File: config.mk
export PLATFORM = asap7
export DESIGN_NAME = exc_ctrl_flat
export DESIGN_NICKNAME = d
export VERILOG_FILES = /design/src/rtl/exc_ctrl_pkg.sv /design/src/rtl/exc_ctrl_if.sv /design/src/rtl/exc_ctrl_irq_prio_enc.sv /design/src/rtl/exc_ctrl.sv /design/src/flat_wrapper.sv
export SDC_FILE = /design/constraint.sdc
export NUM_CORES = 1
export LEC_CHECK = 0
export ABC_AREA = 1
export BUFFER_PORTS_ARGS = -buffer_cell BUFx2_ASAP7_75t_R
export CAP_MARGIN = 15
export CELL_PAD_IN_SITES_DETAIL_PLACEMENT = 1
export CELL_PAD_IN_SITES_GLOBAL_PLACEMENT = 1
export CORE_MARGIN = 0.75
export CORE_UTILIZATION = 43
export CORNER = TC
export CTS_BUF_LIST = BUFx4_ASAP7_75t_R BUFx8_ASAP7_75t_R
export DETAILED_ROUTE_END_ITERATION = 7
export PLACE_DENSITY = 0.85
export SLEW_MARGIN = 30
export SYNTH_ARGS = -nofsm -noshare
export SYNTH_HDL_FRONTEND = slang
export SYNTH_SLANG_ARGS = --single-unit
File: constraint.sdc
# times in ps, capacitances in fF
create_clock -name clk -period 284 [get_ports clk]
set_input_delay 71 -clock clk [delete_from_list [all_inputs] [get_ports clk]]
set_output_delay 71 -clock clk [all_outputs]
set_load 5 [all_outputs]
File: src/rtl/exc_ctrl_pkg.sv
// exc_pkg: shared types and constants for the external-interrupt exception
// controller (exc_ctrl) and its interface.
//   exc_state_t  - controller FSM state
//   ESTATUS_W    - width of the EStatus cause code
//   EXC_EXT_BASE - base cause code for external lines (codes 8..15)
//   ext_code()   - cause code for a given line index
package exc_pkg;

    typedef enum logic [1:0] {IDLE, REQ, SERVICE} exc_state_t;

    localparam int ESTATUS_W = 4;
    localparam logic [ESTATUS_W-1:0] EXC_EXT_BASE = 4'b1000;

    // Codes 1..7 belong to datapath-internal causes; external lines map to 8..15.
    function automatic logic [ESTATUS_W-1:0] ext_code(input logic [2:0] src);
        return EXC_EXT_BASE | {1'b0, src};
    endfunction

endpackage

File: src/rtl/exc_ctrl_if.sv
// exc_ctrl_if: exception handshake bundle between exc_ctrl and the datapath.
//   IRQ, IRQMask     - interrupt lines and per-line mask (1 = masked)
//   ExcAck, ERet     - datapath accepted the exception / executing ERET
//   Exc, EStatus     - exception request and cause code
//   Pending, Busy    - captured edges, controller not idle
//   AckErr           - sticky ack-timeout flag
// modport master: the controller (exc_ctrl); modport slave: datapath/environment.
interface exc_ctrl_if #(
    parameter int NSRC = 4
);
    import exc_pkg::*;

    logic [NSRC-1:0]      IRQ;
    logic [NSRC-1:0]      IRQMask;
    logic                 ExcAck;
    logic                 ERet;
    logic                 Exc;
    logic [ESTATUS_W-1:0] EStatus;
    logic [NSRC-1:0]      Pending;
    logic                 Busy;
    logic                 AckErr;

    modport master (
        input  IRQ, IRQMask, ExcAck, ERet,
        output Exc, EStatus, Pending, Busy, AckErr
    );

    modport slave (
        output IRQ, IRQMask, ExcAck, ERet,
        input  Exc, EStatus, Pending, Busy, AckErr
    );

endinterface

File: src/rtl/exc_ctrl_irq_prio_enc.sv
// irq_prio_enc: combinational priority encoder, lowest set bit wins.
//   cand - candidate request vector
//   any  - at least one bit set
//   idx  - index of the lowest set bit (0 when none)
module irq_prio_enc #(
    parameter int NSRC = 4
) (
    input  logic [NSRC-1:0] cand,
    output logic            any,
    output logic [2:0]      idx
);

    always_comb begin
        any = 1'b0;
        idx = '0;
        for (int unsigned i = 0; i < NSRC; i++) begin
            if (cand[i] && !any) begin
                any = 1'b1;
                idx = 3'(i);
            end
        end
    end

endmodule

File: src/rtl/exc_ctrl.sv
// exc_ctrl: external-interrupt exception controller. Captures rising edges on
// NSRC lines into Pending, requests the lowest-index unmasked pending line via
// Exc/EStatus, waits for ExcAck, then blocks until ERet (no nesting).
//   clk   - system clock, rising edge
//   reset - asynchronous, active-high
//   bus   - exc_ctrl_if.master (IRQ, IRQMask, ExcAck, ERet in;
//           Exc, EStatus, Pending, Busy, AckErr out)
// Optional macro EXC_ACK_TIMEOUT_EN: abandon a request after TIMEOUT cycles
// in REQ without ExcAck and set sticky AckErr; otherwise AckErr is tied 0.
module exc_ctrl
    import exc_pkg::*;
#(
    parameter int NSRC    = 4,
    parameter int TIMEOUT = 16
) (
    input  logic       clk,
    input  logic       reset,
    exc_ctrl_if.master bus
);

    if (NSRC < 1 || NSRC > 8 || TIMEOUT < 1) begin : g_param_check
        $error("exc_ctrl: NSRC must be 1..8 and TIMEOUT >= 1");
    end

    exc_state_t           state_q, state_d;
    logic [2:0]           src_q, src_d;
    logic [NSRC-1:0]      irq_q, irq_d;
    logic [NSRC-1:0]      pending_q, pending_d;
    logic                 exc_q, exc_d;
    logic                 busy_q, busy_d;
    logic [ESTATUS_W-1:0] estatus_q, estatus_d;

    logic [NSRC-1:0]      irq_rise;
    logic [NSRC-1:0]      cand;
    logic [NSRC-1:0]      clr;
    logic                 cand_any;
    logic [2:0]           cand_idx;

`ifdef EXC_ACK_TIMEOUT_EN
    localparam int CNT_W = $clog2(TIMEOUT + 1);
    logic [CNT_W-1:0]     cnt_q, cnt_d;
    logic                 ackerr_q, ackerr_d;
`endif

    assign irq_rise = bus.IRQ & ~irq_q;
    // Masked lines still accumulate in Pending; they are only kept out of arbitration.
    assign cand     = pending_q & ~bus.IRQMask;

    irq_prio_enc #(.NSRC(NSRC)) u_prio (
        .cand (cand),
        .any  (cand_any),
        .idx  (cand_idx)
    );

    always_comb begin
        state_d = state_q;
        src_d   = src_q;
        clr     = '0;
`ifdef EXC_ACK_TIMEOUT_EN
        cnt_d    = cnt_q;
        ackerr_d = ackerr_q;
`endif
        unique case (state_q)
            IDLE: begin
                if (cand_any) begin
                    state_d = REQ;
                    src_d   = cand_idx;
`ifdef EXC_ACK_TIMEOUT_EN
                    cnt_d   = '0;
`endif
                end
            end
            REQ: begin
                if (bus.ExcAck) begin
                    state_d = SERVICE;
                    for (int unsigned i = 0; i < NSRC; i++) begin
                        clr[i] = (src_q == 3'(i));
                    end
                end
`ifdef EXC_ACK_TIMEOUT_EN
                else if (cnt_q == CNT_W'(TIMEOUT - 1)) begin
                    // Pending[src] is left set so the line re-arbitrates from IDLE.
                    state_d  = IDLE;
                    ackerr_d = 1'b1;
                end else begin
                    cnt_d = cnt_q + 1'b1;
                end
`endif
            end
            SERVICE: begin
                if (bus.ERet) begin
                    state_d = IDLE;
                end
            end
            default: state_d = IDLE;
        endcase

        // A fresh edge on the line being acknowledged wins over the clear.
        pending_d = (pending_q & ~clr) | irq_rise;
        irq_d     = bus.IRQ;

        // Outputs are registered copies decoded from the next state.
        exc_d     = (state_d == REQ);
        busy_d    = (state_d != IDLE);
        estatus_d = (state_d == IDLE) ? '0 : ext_code(src_d);
    end

    always_ff @(posedge clk or posedge reset) begin
        if (reset) begin
            state_q   <= IDLE;
            src_q     <= '0;
            irq_q     <= '0;
            pending_q <= '0;
            exc_q     <= 1'b0;
            busy_q    <= 1'b0;
            estatus_q <= '0;
`ifdef EXC_ACK_TIMEOUT_EN
            cnt_q     <= '0;
            ackerr_q  <= 1'b0;
`endif
        end else begin
            state_q   <= state_d;
            src_q     <= src_d;
            irq_q     <= irq_d;
            pending_q <= pending_d;
            exc_q     <= exc_d;
            busy_q    <= busy_d;
            estatus_q <= estatus_d;
`ifdef EXC_ACK_TIMEOUT_EN
            cnt_q     <= cnt_d;
            ackerr_q  <= ackerr_d;
`endif
        end
    end

    assign bus.Exc     = exc_q;
    assign bus.EStatus = estatus_q;
    assign bus.Pending = pending_q;
    assign bus.Busy    = busy_q;
`ifdef EXC_ACK_TIMEOUT_EN
    assign bus.AckErr  = ackerr_q;
`else
    assign bus.AckErr  = 1'b0;
`endif

endmodule

File: src/flat_wrapper.sv
// flat-port wrapper written by rule: the top's interface ports become plain ports
module exc_ctrl_flat import exc_pkg::*;
#(
    parameter int NSRC    = 4,
    parameter int TIMEOUT = 16
)
  (clk, reset, bus_IRQ, bus_IRQMask, bus_ExcAck, bus_ERet, bus_Exc, bus_EStatus, bus_Pending, bus_Busy, bus_AckErr);
  exc_ctrl_if #(.NSRC(NSRC)) bus_i ();
  input  logic clk;
  input  logic reset;
  input wire logic [$bits(bus_i.IRQ)-1:0] bus_IRQ;
  input wire logic [$bits(bus_i.IRQMask)-1:0] bus_IRQMask;
  input wire logic [$bits(bus_i.ExcAck)-1:0] bus_ExcAck;
  input wire logic [$bits(bus_i.ERet)-1:0] bus_ERet;
  output wire logic [$bits(bus_i.Exc)-1:0] bus_Exc;
  output wire logic [$bits(bus_i.EStatus)-1:0] bus_EStatus;
  output wire logic [$bits(bus_i.Pending)-1:0] bus_Pending;
  output wire logic [$bits(bus_i.Busy)-1:0] bus_Busy;
  output wire logic [$bits(bus_i.AckErr)-1:0] bus_AckErr;
  assign bus_i.IRQ = bus_IRQ;
  assign bus_i.IRQMask = bus_IRQMask;
  assign bus_i.ExcAck = bus_ExcAck;
  assign bus_i.ERet = bus_ERet;
  assign bus_Exc = bus_i.Exc;
  assign bus_EStatus = bus_i.EStatus;
  assign bus_Pending = bus_i.Pending;
  assign bus_Busy = bus_i.Busy;
  assign bus_AckErr = bus_i.AckErr;
  exc_ctrl #(.NSRC(NSRC), .TIMEOUT(TIMEOUT)) u_core (.clk(clk), .reset(reset), .bus(bus_i));
endmodule
== Word-level counts from Yosys, hierarchy flattened ==
Cells that the tools add are included.

* Flip-flop bits (word level): 19
* Word-level logic and storage cells: 46

* Eq/ne operators: 6
* Reductions and logical operators: 10
* Multiplexer cells: 16
* Bitwise gates (word level): 7

{| class="wikitable"
|+ Operator list
! kind !! count
|-
| bitwise AND 4 bit || 3
|-
| two-way mux 3 bit || 4
|-
| two-way mux 4 bit || 3
|-
| NOT 4 bit || 3
|-
| equality test 3 x 2 -> 1 bit (second input constant) || 2
|-
| two-way mux 2 bit || 3
|-
| one-hot mux 2 bit (3 select lines) || 1
|-
| two-way mux 1 bit || 5
|-
| equality test 2 x 1 -> 1 bit (second input constant) || 2
|-
| zero test 2 bit || 2
|-
| bitwise OR 4 bit || 1
|-
| equality test 3 x 1 -> 1 bit (second input constant) || 1
|-
| logical AND 1 bit || 3
|-
| zero test 1 bit || 3
|-
| zero test 3 bit || 1
|-
| equality test 2 bit (second input constant) || 1
|-
| nonzero test 2 bit || 1
|}

== Longest topological paths before layout ==
Gate-level depths: netlist (run 1).

* Depth in word-level cells: 16
* Depth in mapped cells: 7

== Cells and area by module ==
A second synthesis (run 1) with hierarchy kept.

* Cells, all modules: 89
* Area, all modules: 12.845 sq um

{| class="wikitable"
|+ By module, submodules not included
! module !! cells each !! times used !! area each (sq um)
|-
| exc_ctrl || 78 || 1 || 11.839
|-
| irq_prio_enc || 11 || 1 || 1.006
|}

== Worst setup path before layout (run 1) ==
Ideal clock, no wire load.

* Kind: reg2reg
* Start: register u_core.bus.Exc (netlist name)
* End: register u_core.estatus_q[1], in the netlist u_core.bus.EStatus[1]
* Buffers on the path: 0
* Library setup time: 23.7 ps
* Arrival: 186.7 ps
* Stages on the path, launching flop included: 6
* Slack: 73.6 ps
* Required time: 260.3 ps
* Cell sequence: DFFASRHQNx1 -> AND2x4 -> OAI21x1 -> NAND2x2 -> NOR3x2 -> NOR2x2

{| class="wikitable"
|+ RTL lines
! item !! line !! source
|-
| end signal: assignment || exc_ctrl.sv:128 || <nowiki>estatus_q <= estatus_d;</nowiki>
|-
| end: declaration || exc_ctrl.sv:31 || <nowiki>logic [ESTATUS_W-1:0] estatus_q, estatus_d;</nowiki>
|}

== Worst setup path after layout (run 1) ==
* Start: register u_core.pending_q[3], in the netlist u_core.bus.Pending[3]
* End: output bus_Pending[3]

{| class="wikitable"
|+ RTL lines
! item !! line !! source
|-
| start: declaration || exc_ctrl.sv:28 || <nowiki>logic [NSRC-1:0] pending_q, pending_d;</nowiki>
|-
| start signal: assignment || exc_ctrl.sv:125 || <nowiki>pending_q <= pending_d;</nowiki>
|-
| end: declaration || flat_wrapper.sv:17 || <nowiki>output wire logic [$bits(bus_i.Pending)-1:0] bus_Pending;</nowiki>
|}

No word-level cell between the ends.

==> flow_summary.ini, run 1 <==
[place]
globalplace.congestion = 0.475
pre_cts_slack_ps = 54.6
placed_cells = 155
placed_cell_area_um2 = 15.4
place_hpwl_um = 166
port_buffers = 21

[cts]
clkTransAtPathRegs_ps = 20
cts_setup_buffers = 0
clock_latency_ps = 51
cts_tree = done
cts-root-buf = BUFx4
ctsHoldBuffers = 0
cts_resized = 0
cts_buffer_depth = 2
htree_num_levels = 1
cts.sinks = 17
cts_buffers = 3

[grt]
grt_pass1_vias = 805
grt_first_pass_wirelength_um = 338
grtUsageTotal = 0.0612
grt_max_degree = 18
overflow = 0

[timing]
setup_ws_ps = 35.5
rsz0062_at_grt = no
slew_headroom = 0.573
max_freq_mhz = 4020
finalSetupTns_ps = 0
maxSlewViolCount = 0
hold_ws_ps = 21.0
period_needed_ps = 249
setup-violations-final = 0
finClkSkew_ps = 2.83
hold_viol = 0
period_share = 0.875
tightestPinTransition_ps = 137

[setup_path]
startpoint_type = flop
reg2reg_depth = 6
crit_fanout = 3
r2r-start = u_core.bus.Pending[2]
cp.required_ps = 213
path_cells = INVx1 -> BUFx2
arrival_ps = 178
cpPeakStageDelay_ps = 73
cpMaxStageDelayCell = DFFASRHQNx1
critical_path.endpoint_type = output pin
critPathKind = flop to output pin
rr_endpoint = u_core.bus.EStatus[0]
r2r_setup_slack_ps = 63

[layout]
fin_util = 0.584
antenna_cells = 0
area_growth_pct = 29.4
mostFrequentLayoutCells = BUFx2 (21), INVx1 (18), DFFASRHQNx1 (17), TIEHIx1 (17)
final_cells = 159
fin_nets = 134
drive_gt1_frac = 0.339
n_fill_cell = 218
final_common_cell = BUFx2
final_area_um2 = 15.8

[die]
io_pins = 23
die_h_um = 6.84
initial_core_util = 0.451
coreArea_um2 = 27.1
rows = 19
fp.dieArea_um2 = 46.7
die_w_um = 6.84

[worst_hold_path]
min_from = bus_IRQ[0]
min_path_cells = 1
hold_path.class = primary input to flop
holdPathEnd = u_core.irq_q[0]

[routing]
drt_pass1_iterations = 2
antenna_left = 0
wire_per_inst_um = 1.24
num_vias = 748
via_per_inst = 4.70
routed_wl_um = 197
drt-initial-drc-count = 12
drcViolationCount = 0

[logic_synthesis]
ys_seq_area_frac = 0.526
synth-seq-cells = 17
syn_inst = 82
yosysUniqueCellTypes = 21
synth_warnings = 1
synth_area_um2 = 12.2
syn_avg_cell_area_um2 = 0.149

[power_and_ir_drop]
vdd_drop_max_uv = 9830
p_per_area_nw_per_um2 = 22700
p_leak_nw = 9.56
power_mw = 0.360

[run]
maxCapViolCount = 0

[outcome]
status = complete, no violations
-- metal layers --
layer	share of wire	track usage	up-vias	wire length [um]
M7	0	0	-	0
M6	0	0	0	0
M5	0.066	0.0338	0	13
M4	0.066	0.0221	21	13
M3	0.50	0.130	36	98
M2	0.37	0.114	394	72
M1	-	-	297	-
-- worst max-delay path: cells and delay by family, from the launching register on --
family / cells / cell delay, ps
flip-flops: 1 / 73
buffers and inverters: 2 / 53
-- cell families (layout without fill, tap and decap cells) --
| family | count (synthesis) | after routing | synth area share |
|---|---|---|---|
| compound gates | 10 | 10 | 0.0881 |
| buf+inv | 25 | 48 | 0.104 |
| flops | 17 | 17 | 0.526 |
| other cells | 2 | 18 | 0.00714 |
| simple gates | 28 | 28 | 0.275 |
-- flip-flops by register name, indices dropped and copies added (netlist names) --
name and count:
u_core.state_q 1, u_core.src_q 3, u_core.bus.Busy 1, u_core.bus.EStatus 3
u_core.bus.Exc 1, u_core.bus.Pending 4, u_core.irq_q 4
-- where the power goes --
part           internal, mW  switching [mW]  total, mW  leakage, nW
Combinational        0.0698           0.122      0.192         6.05
Clock                0.0253          0.0213     0.0466        0.477
Sequential           0.0985          0.0227      0.121         3.03
Total                 0.194           0.166      0.360         9.56
-- cell usage after synthesis --
cell type    count  area [um^2]
NOR3x2           1        0.292
INVx4            1       0.0875
AND3x1           5        0.437
OR3x1            2        0.175
AND2x4           1        0.146
NAND2x2          3        0.437
NOR2x1           4        0.350
TIEHIx1          1       0.0437
AOI21x1          2        0.233
INVx2            3        0.175
INVx3            1       0.0729
INVx1           18        0.787
BUFx2            2        0.146
AND3x4           1        0.204
NOR2x2           5        0.729
AO21x1           3        0.262
NAND2x1          5        0.437
DFFASRHQNx1     17         6.44
TIELOx1          1       0.0437
OAI21x1          5        0.583
NAND3x1          1        0.160
-- layout make-up --
type                       count  area [um^2]  area share
timing repair buffer          21         1.53      0.0966
tap                           38         1.11      0.0699
sequential                    17         6.44       0.407
inverter                      23         1.12      0.0708
multi-input combinational     38         4.45       0.281
clock buffer                   4        0.408      0.0258
tie                           18        0.787      0.0497
-- worst max path at each step --
stage	start	end	slack, ps	cells past startpoint
2_1_floorplan	u_core.bus.Exc	u_core.bus.EStatus[1]	74	5
3_3_place_gp	bus_IRQMask[2]	u_core.bus.EStatus[0]	58	7
3_5_place_dp	bus_IRQMask[2]	u_core.bus.EStatus[0]	55	7
4_1_cts	u_core.bus.Pending[3]	bus_Pending[3]	35	2
5_1_grt	u_core.bus.Pending[3]	bus_Pending[3]	29	2
6_report	u_core.bus.Pending[3]	bus_Pending[3]	35	2
(Power assumes the default switching activity.)
==> inputs of run 2 (changes only) <==
--- a/config.mk
+++ b/config.mk
@@ -15,8 +15,8 @@
 export CORNER = TC
 export CTS_BUF_LIST = BUFx4_ASAP7_75t_R BUFx8_ASAP7_75t_R
 export DETAILED_ROUTE_END_ITERATION = 7
-export PLACE_DENSITY = 0.85
-export SLEW_MARGIN = 30
+export PLACE_DENSITY = 0.9
+export SLEW_MARGIN = 40
 export SYNTH_ARGS = -nofsm -noshare
 export SYNTH_HDL_FRONTEND = slang
 export SYNTH_SLANG_ARGS = --single-unit
==> flow_summary.ini, run 2 (synthesized netlist as in run 1, its figures left out) <==
[place]
port_buffers = 21
placed_cell_area_um2 = 15.4
globalplace.congestion = 0.488
place_hpwl_um = 173

[setup_path]
critical_path.endpoint_type = output pin
startpoint_type = flop
cp.required_ps = 213
crit_fanout = 3
arrival_ps = 177
critPathKind = flop to output pin

[power_and_ir_drop]
seq_power_share = 0.337
vdd_drop_max_uv = 9490
p_per_area_nw_per_um2 = 22700
combPwrFrac = 0.533
clockPowerShare = 0.130
p_sw_mw = 0.166
p_int_mw = 0.194
power_mw = 0.360
p_leak_nw = 9.56
p_sw_frac = 0.462

[layout]
fin_util = 0.584
multiInputGateArea_um2 = 4.45
fin_nets = 134
drive_gt1_frac = 0.339
final_area_um2 = 15.8
final_common_cell = BUFx2
ff_latch_area_um2 = 6.44
antenna_cells = 0
n_fill_cell = 205
mostFrequentLayoutCells = BUFx2 (21), INVx1 (18), DFFASRHQNx1 (17), TIEHIx1 (17)
area_growth_pct = 29.4

[cts]
clock_latency_ps = 50
ctsHoldBuffers = 0
cts_buffer_depth = 2
cts_resized = 0
clkTransAtPathRegs_ps = 20
cts.sinks = 17
htree_num_levels = 1
cts_tree = done
cts_buffers = 3
cts-root-buf = BUFx4
cts_setup_buffers = 0

[grt]
overflow = 0
grtUsageTotal = 0.0618
grt_pass1_vias = 833
grt_first_pass_wirelength_um = 336
grt_max_degree = 18

[timing]
slew_headroom = 0.564
tightestPinTransition_ps = 140
maxSlewViolCount = 0
period_needed_ps = 248
finClkSkew_ps = 2.72
hold_viol = 0
hold_ws_ps = 21.0
finalSetupTns_ps = 0
setup-violations-final = 0
max_freq_mhz = 4030
rsz0062_at_grt = no
period_share = 0.875

[routing]
drcViolationCount = 0
drt-initial-drc-count = 6
routed_wl_um = 201
num_vias = 769
wire_per_inst_um = 1.26
drt_pass1_iterations = 2
via_per_inst = 4.84
antenna_left = 0

[die]
coreArea_um2 = 27.1
die_w_um = 6.84
io_pins = 23
initial_core_util = 0.451
rows = 19
die_h_um = 6.84
fp.dieArea_um2 = 46.7

[run]
maxCapViolCount = 0

[worst_hold_path]
hold_path.class = primary input to flop

[outcome]
status = complete, no violations
==> run 2: cell counts in the layout (fill, tap and decap cells not counted) <==
No cell type changed its count.
==> run 2: final timing paths <==
check,from,end,slack [ps],cells past startpoint
min reg2reg,u_core.bus.Pending[3],u_core.bus.Pending[3],64,1
min in group asynchronous,reset,u_core.bus.Pending[0],50,2
min,bus_IRQ[1],u_core.irq_q[1],21,1
max,u_core.bus.Pending[3],bus_Pending[3],36,2
max reg2reg,u_core.bus.Pending[2],u_core.bus.EStatus[0],61,6
max in group asynchronous,reset,u_core.bus.Busy,206,2
==> run 2: layout make-up <==
cell class / instances / share of cell area
sequential: 17 / 0.407
multi-input combinational: 38 / 0.281
timing repair buffer: 21 / 0.0966
inverter: 23 / 0.0708
tap: 38 / 0.0699
tie: 18 / 0.0497
clock buffer: 4 / 0.0258
==> run 2: critical path: stages, from the launching register on <==
cell and delay [ps]:
DFFASRHQNx1 73, INVx1 22, BUFx2 31
==> run 2: power groups by stage <==
stage | logic [mW] | clock network (mW) | registers, mW
finish | 0.192 | 0.0468 | 0.121
global route | 0.202 | 0.0505 | 0.124
CTS | 0.194 | 0.0477 | 0.122
detailed placement | 0.193 | 0 | 0.124
global placement | 0.190 | 0 | 0.123
floorplan | 0.163 | 0 | 0.121
==> run 2: metal layers <==
metal / wire (um) / part of all wire / track usage / vias up
M1: - / - / - / 297
M2: 66 / 0.33 / 0.113 / 419
M3: 107 / 0.53 / 0.135 / 35
M4: 12 / 0.060 / 0.0183 / 18
M5: 14 / 0.070 / 0.0368 / 0
M6: 0 / 0 / 0 / 0
M7: 0 / 0 / 0 / -
==> run 2: metrics by stage <==
| stage | cells | worst slack, ps |
|---|---|---|
| global placement | 155 | 58.2 |
| CTS | 159 | 34.5 |
| floorplan | 98 | 73.6 |
| detailed placement | 155 | 54.1 |
| finish | 159 | 35.6 |
| global route | 159 | 28.3 |
==> inputs of run 3 (changes only) <==
--- a/config.mk
+++ b/config.mk
@@ -5,7 +5,6 @@
 export SDC_FILE = /design/constraint.sdc
 export NUM_CORES = 1
 export LEC_CHECK = 0
-export ABC_AREA = 1
 export BUFFER_PORTS_ARGS = -buffer_cell BUFx2_ASAP7_75t_R
 export CAP_MARGIN = 15
 export CELL_PAD_IN_SITES_DETAIL_PLACEMENT = 1
@@ -16,6 +15,7 @@
 export CTS_BUF_LIST = BUFx4_ASAP7_75t_R BUFx8_ASAP7_75t_R
 export DETAILED_ROUTE_END_ITERATION = 7
 export PLACE_DENSITY = 0.9
+export REMOVE_ABC_BUFFERS = 1
 export SLEW_MARGIN = 40
 export SYNTH_ARGS = -nofsm -noshare
 export SYNTH_HDL_FRONTEND = slang
==> flow_summary.ini, run 3 <==
[outcome]
status = complete, no violations

[layout]
antenna_cells = 0
area_growth_pct = 31.3
drive_gt1_frac = 0.336
n_fill_cell = 192
fin_nets = 123
mostFrequentLayoutCells = BUFx2 (21), INVx1 (17), DFFASRHQNx1 (17), TIEHIx1 (17), OR3x1 (5)
final_common_cell = BUFx2

[setup_path]
critPathKind = flop to output pin
crit_fanout = 5
cpMaxStageDelayCell = DFFASRHQNx1
arrival_ps = 184
worstSetupStartpoint = u_core.bus.Exc
cp.required_ps = 213
path_cells = INVx1 -> BUFx2
r2r-start = u_core.bus.Exc
startpoint_type = flop
critical_path.endpoint_type = output pin
path_buf_inv = 2
path_delay_family = flip-flops
cpPeakStageDelay_ps = 81

[routing]
routed_wl_um = 198
drt-initial-drc-count = 19
wire_per_inst_um = 1.36
drcViolationCount = 0
via_per_inst = 5.09
num_vias = 743
drt_pass1_iterations = 2
antenna_left = 0

[grt]
grt_pass1_vias = 786
grt_max_degree = 18
grt_first_pass_wirelength_um = 320
grtUsageTotal = 0.0600
overflow = 0

[die]
fp.dieArea_um2 = 44.0
initial_core_util = 0.459
io_pins = 23
coreArea_um2 = 24.7
die_h_um = 6.63
rows = 18
die_w_um = 6.63

[logic_synthesis]
yosys-top-cells-area = DFFASRHQNx1 (57%), INVx1 (6.6%), AO22x2 (5.1%)
yosysUniqueCellTypes = 22
synth-seq-cells = 17
syn_inst = 71
synth_warnings = 1
netlist.area_leader.share = 0.569
ys_seq_area_frac = 0.569
synth_commonest_cells = DFFASRHQNx1 (17), INVx1 (17), OR3x1 (5)
synth_flop_cell = DFFASRHQNx1
syn_avg_cell_area_um2 = 0.160
synthArstFlopShare = 1.00
synth_largest_area_cell = DFFASRHQNx1
synth_area_um2 = 11.3

[timing]
tightestPinTransition_ps = 139
max_freq_mhz = 3930
period_share = 0.897
hold_ws_ps = 20.8
slew_headroom = 0.566
setup-violations-final = 0
period_needed_ps = 255
rsz0062_at_grt = no
maxSlewViolCount = 0
finalSetupTns_ps = 0
hold_viol = 0
finClkSkew_ps = 2.71

[cts]
cts_tree = done
cts_buffer_depth = 2
cts_buffers = 3
cts_setup_buffers = 0
clkTransAtPathRegs_ps = 20
cts_resized = 0
cts-root-buf = BUFx4
clock_latency_ps = 51
cts.sinks = 17
htree_num_levels = 1
ctsHoldBuffers = 0

[place]
place_hpwl_um = 165
globalplace.congestion = 0.473
port_buffers = 21

[power_and_ir_drop]
p_leak_nw = 8.61
p_per_area_nw_per_um2 = 21400
vdd_drop_max_uv = 7400
power_mw = 0.318

[worst_hold_path]
min_from = bus_IRQ[2]
hold_path.class = primary input to flop

[run]
maxCapViolCount = 0
## run 3: cell families (layout without fill, tap and decap cells)
group	after synthesis	in the layout	share of synthesized area
AO/OA/AOI/OAI	14	14	0.165
buffers and inverters	19	42	0.0785
flip-flops	17	17	0.569
other	2	18	0.00772
AND/OR/NAND/NOR	19	19	0.180
## run 3: path summary, 6_finish.rpt
check | endpoint | slack (ps) | cells after the start
max | bus_Exc | 29 | 2
min | u_core.irq_q[2] | 21 | 1
max reg2reg | u_core.bus.EStatus[1] | 71 | 4
min reg2reg | u_core.bus.Pending[1] | 63 | 1
max in group asynchronous | u_core.bus.Pending[1] | 207 | 2
min in group asynchronous | u_core.bus.Pending[3] | 49 | 2
## run 3: layout make-up
class                           count  area (um^2)  area share
Clock buffer                        4        0.408      0.0275
Inverter                           17        0.744      0.0500
Multi-Input combinational cell     33         3.91       0.263
Sequential cell                    17         6.44       0.433
Tap cell                           36         1.05      0.0706
Tie cell                           18        0.787      0.0529
Timing Repair Buffer               21         1.53       0.103
## run 3: worst reg2reg max path, stage delays in order (launching register included)
cell and delay [ps]:
DFFASRHQNx1 79, NAND2x2 24, AOI21x1 38, NOR3x2 33, AOI211x1 20
## run 3: routing by layer
layer / wire length (um) / GRT usage / vias to the layer above / share of wire
M7: 0 / 0 / - / 0
M6: 0 / 0 / 0 / 0
M5: 8 / 0.0287 / 0 / 0.040
M4: 15 / 0.0217 / 12 / 0.076
M3: 105 / 0.134 / 43 / 0.53
M2: 68 / 0.109 / 404 / 0.34
M1: - / - / 284 / -
## run 3: per-stage QoR
step | util | setup slack [ps] | area (um^2) | instances
after floorplan | - | 69.4 | 11.9 | 85
after global placement | 0.586 | 57.9 | 14.5 | 142
after detailed placement | 0.586 | 54.9 | 14.5 | 142
after CTS | 0.603 | 28.3 | 14.9 | 146
after global routing | 0.603 | 22.6 | 14.9 | 146
final | 0.603 | 29.3 | 14.9 | 146
## run 3: power by group
| part | total [mW] | switching [mW] | leakage, nW | internal [mW] |
|---|---|---|---|---|
| clock | 0.0463 | 0.0210 | 0.477 | 0.0253 |
| combinational | 0.154 | 0.0963 | 5.12 | 0.0581 |
| sequential | 0.117 | 0.0218 | 3.01 | 0.0955 |
| total | 0.318 | 0.139 | 8.61 | 0.179 |
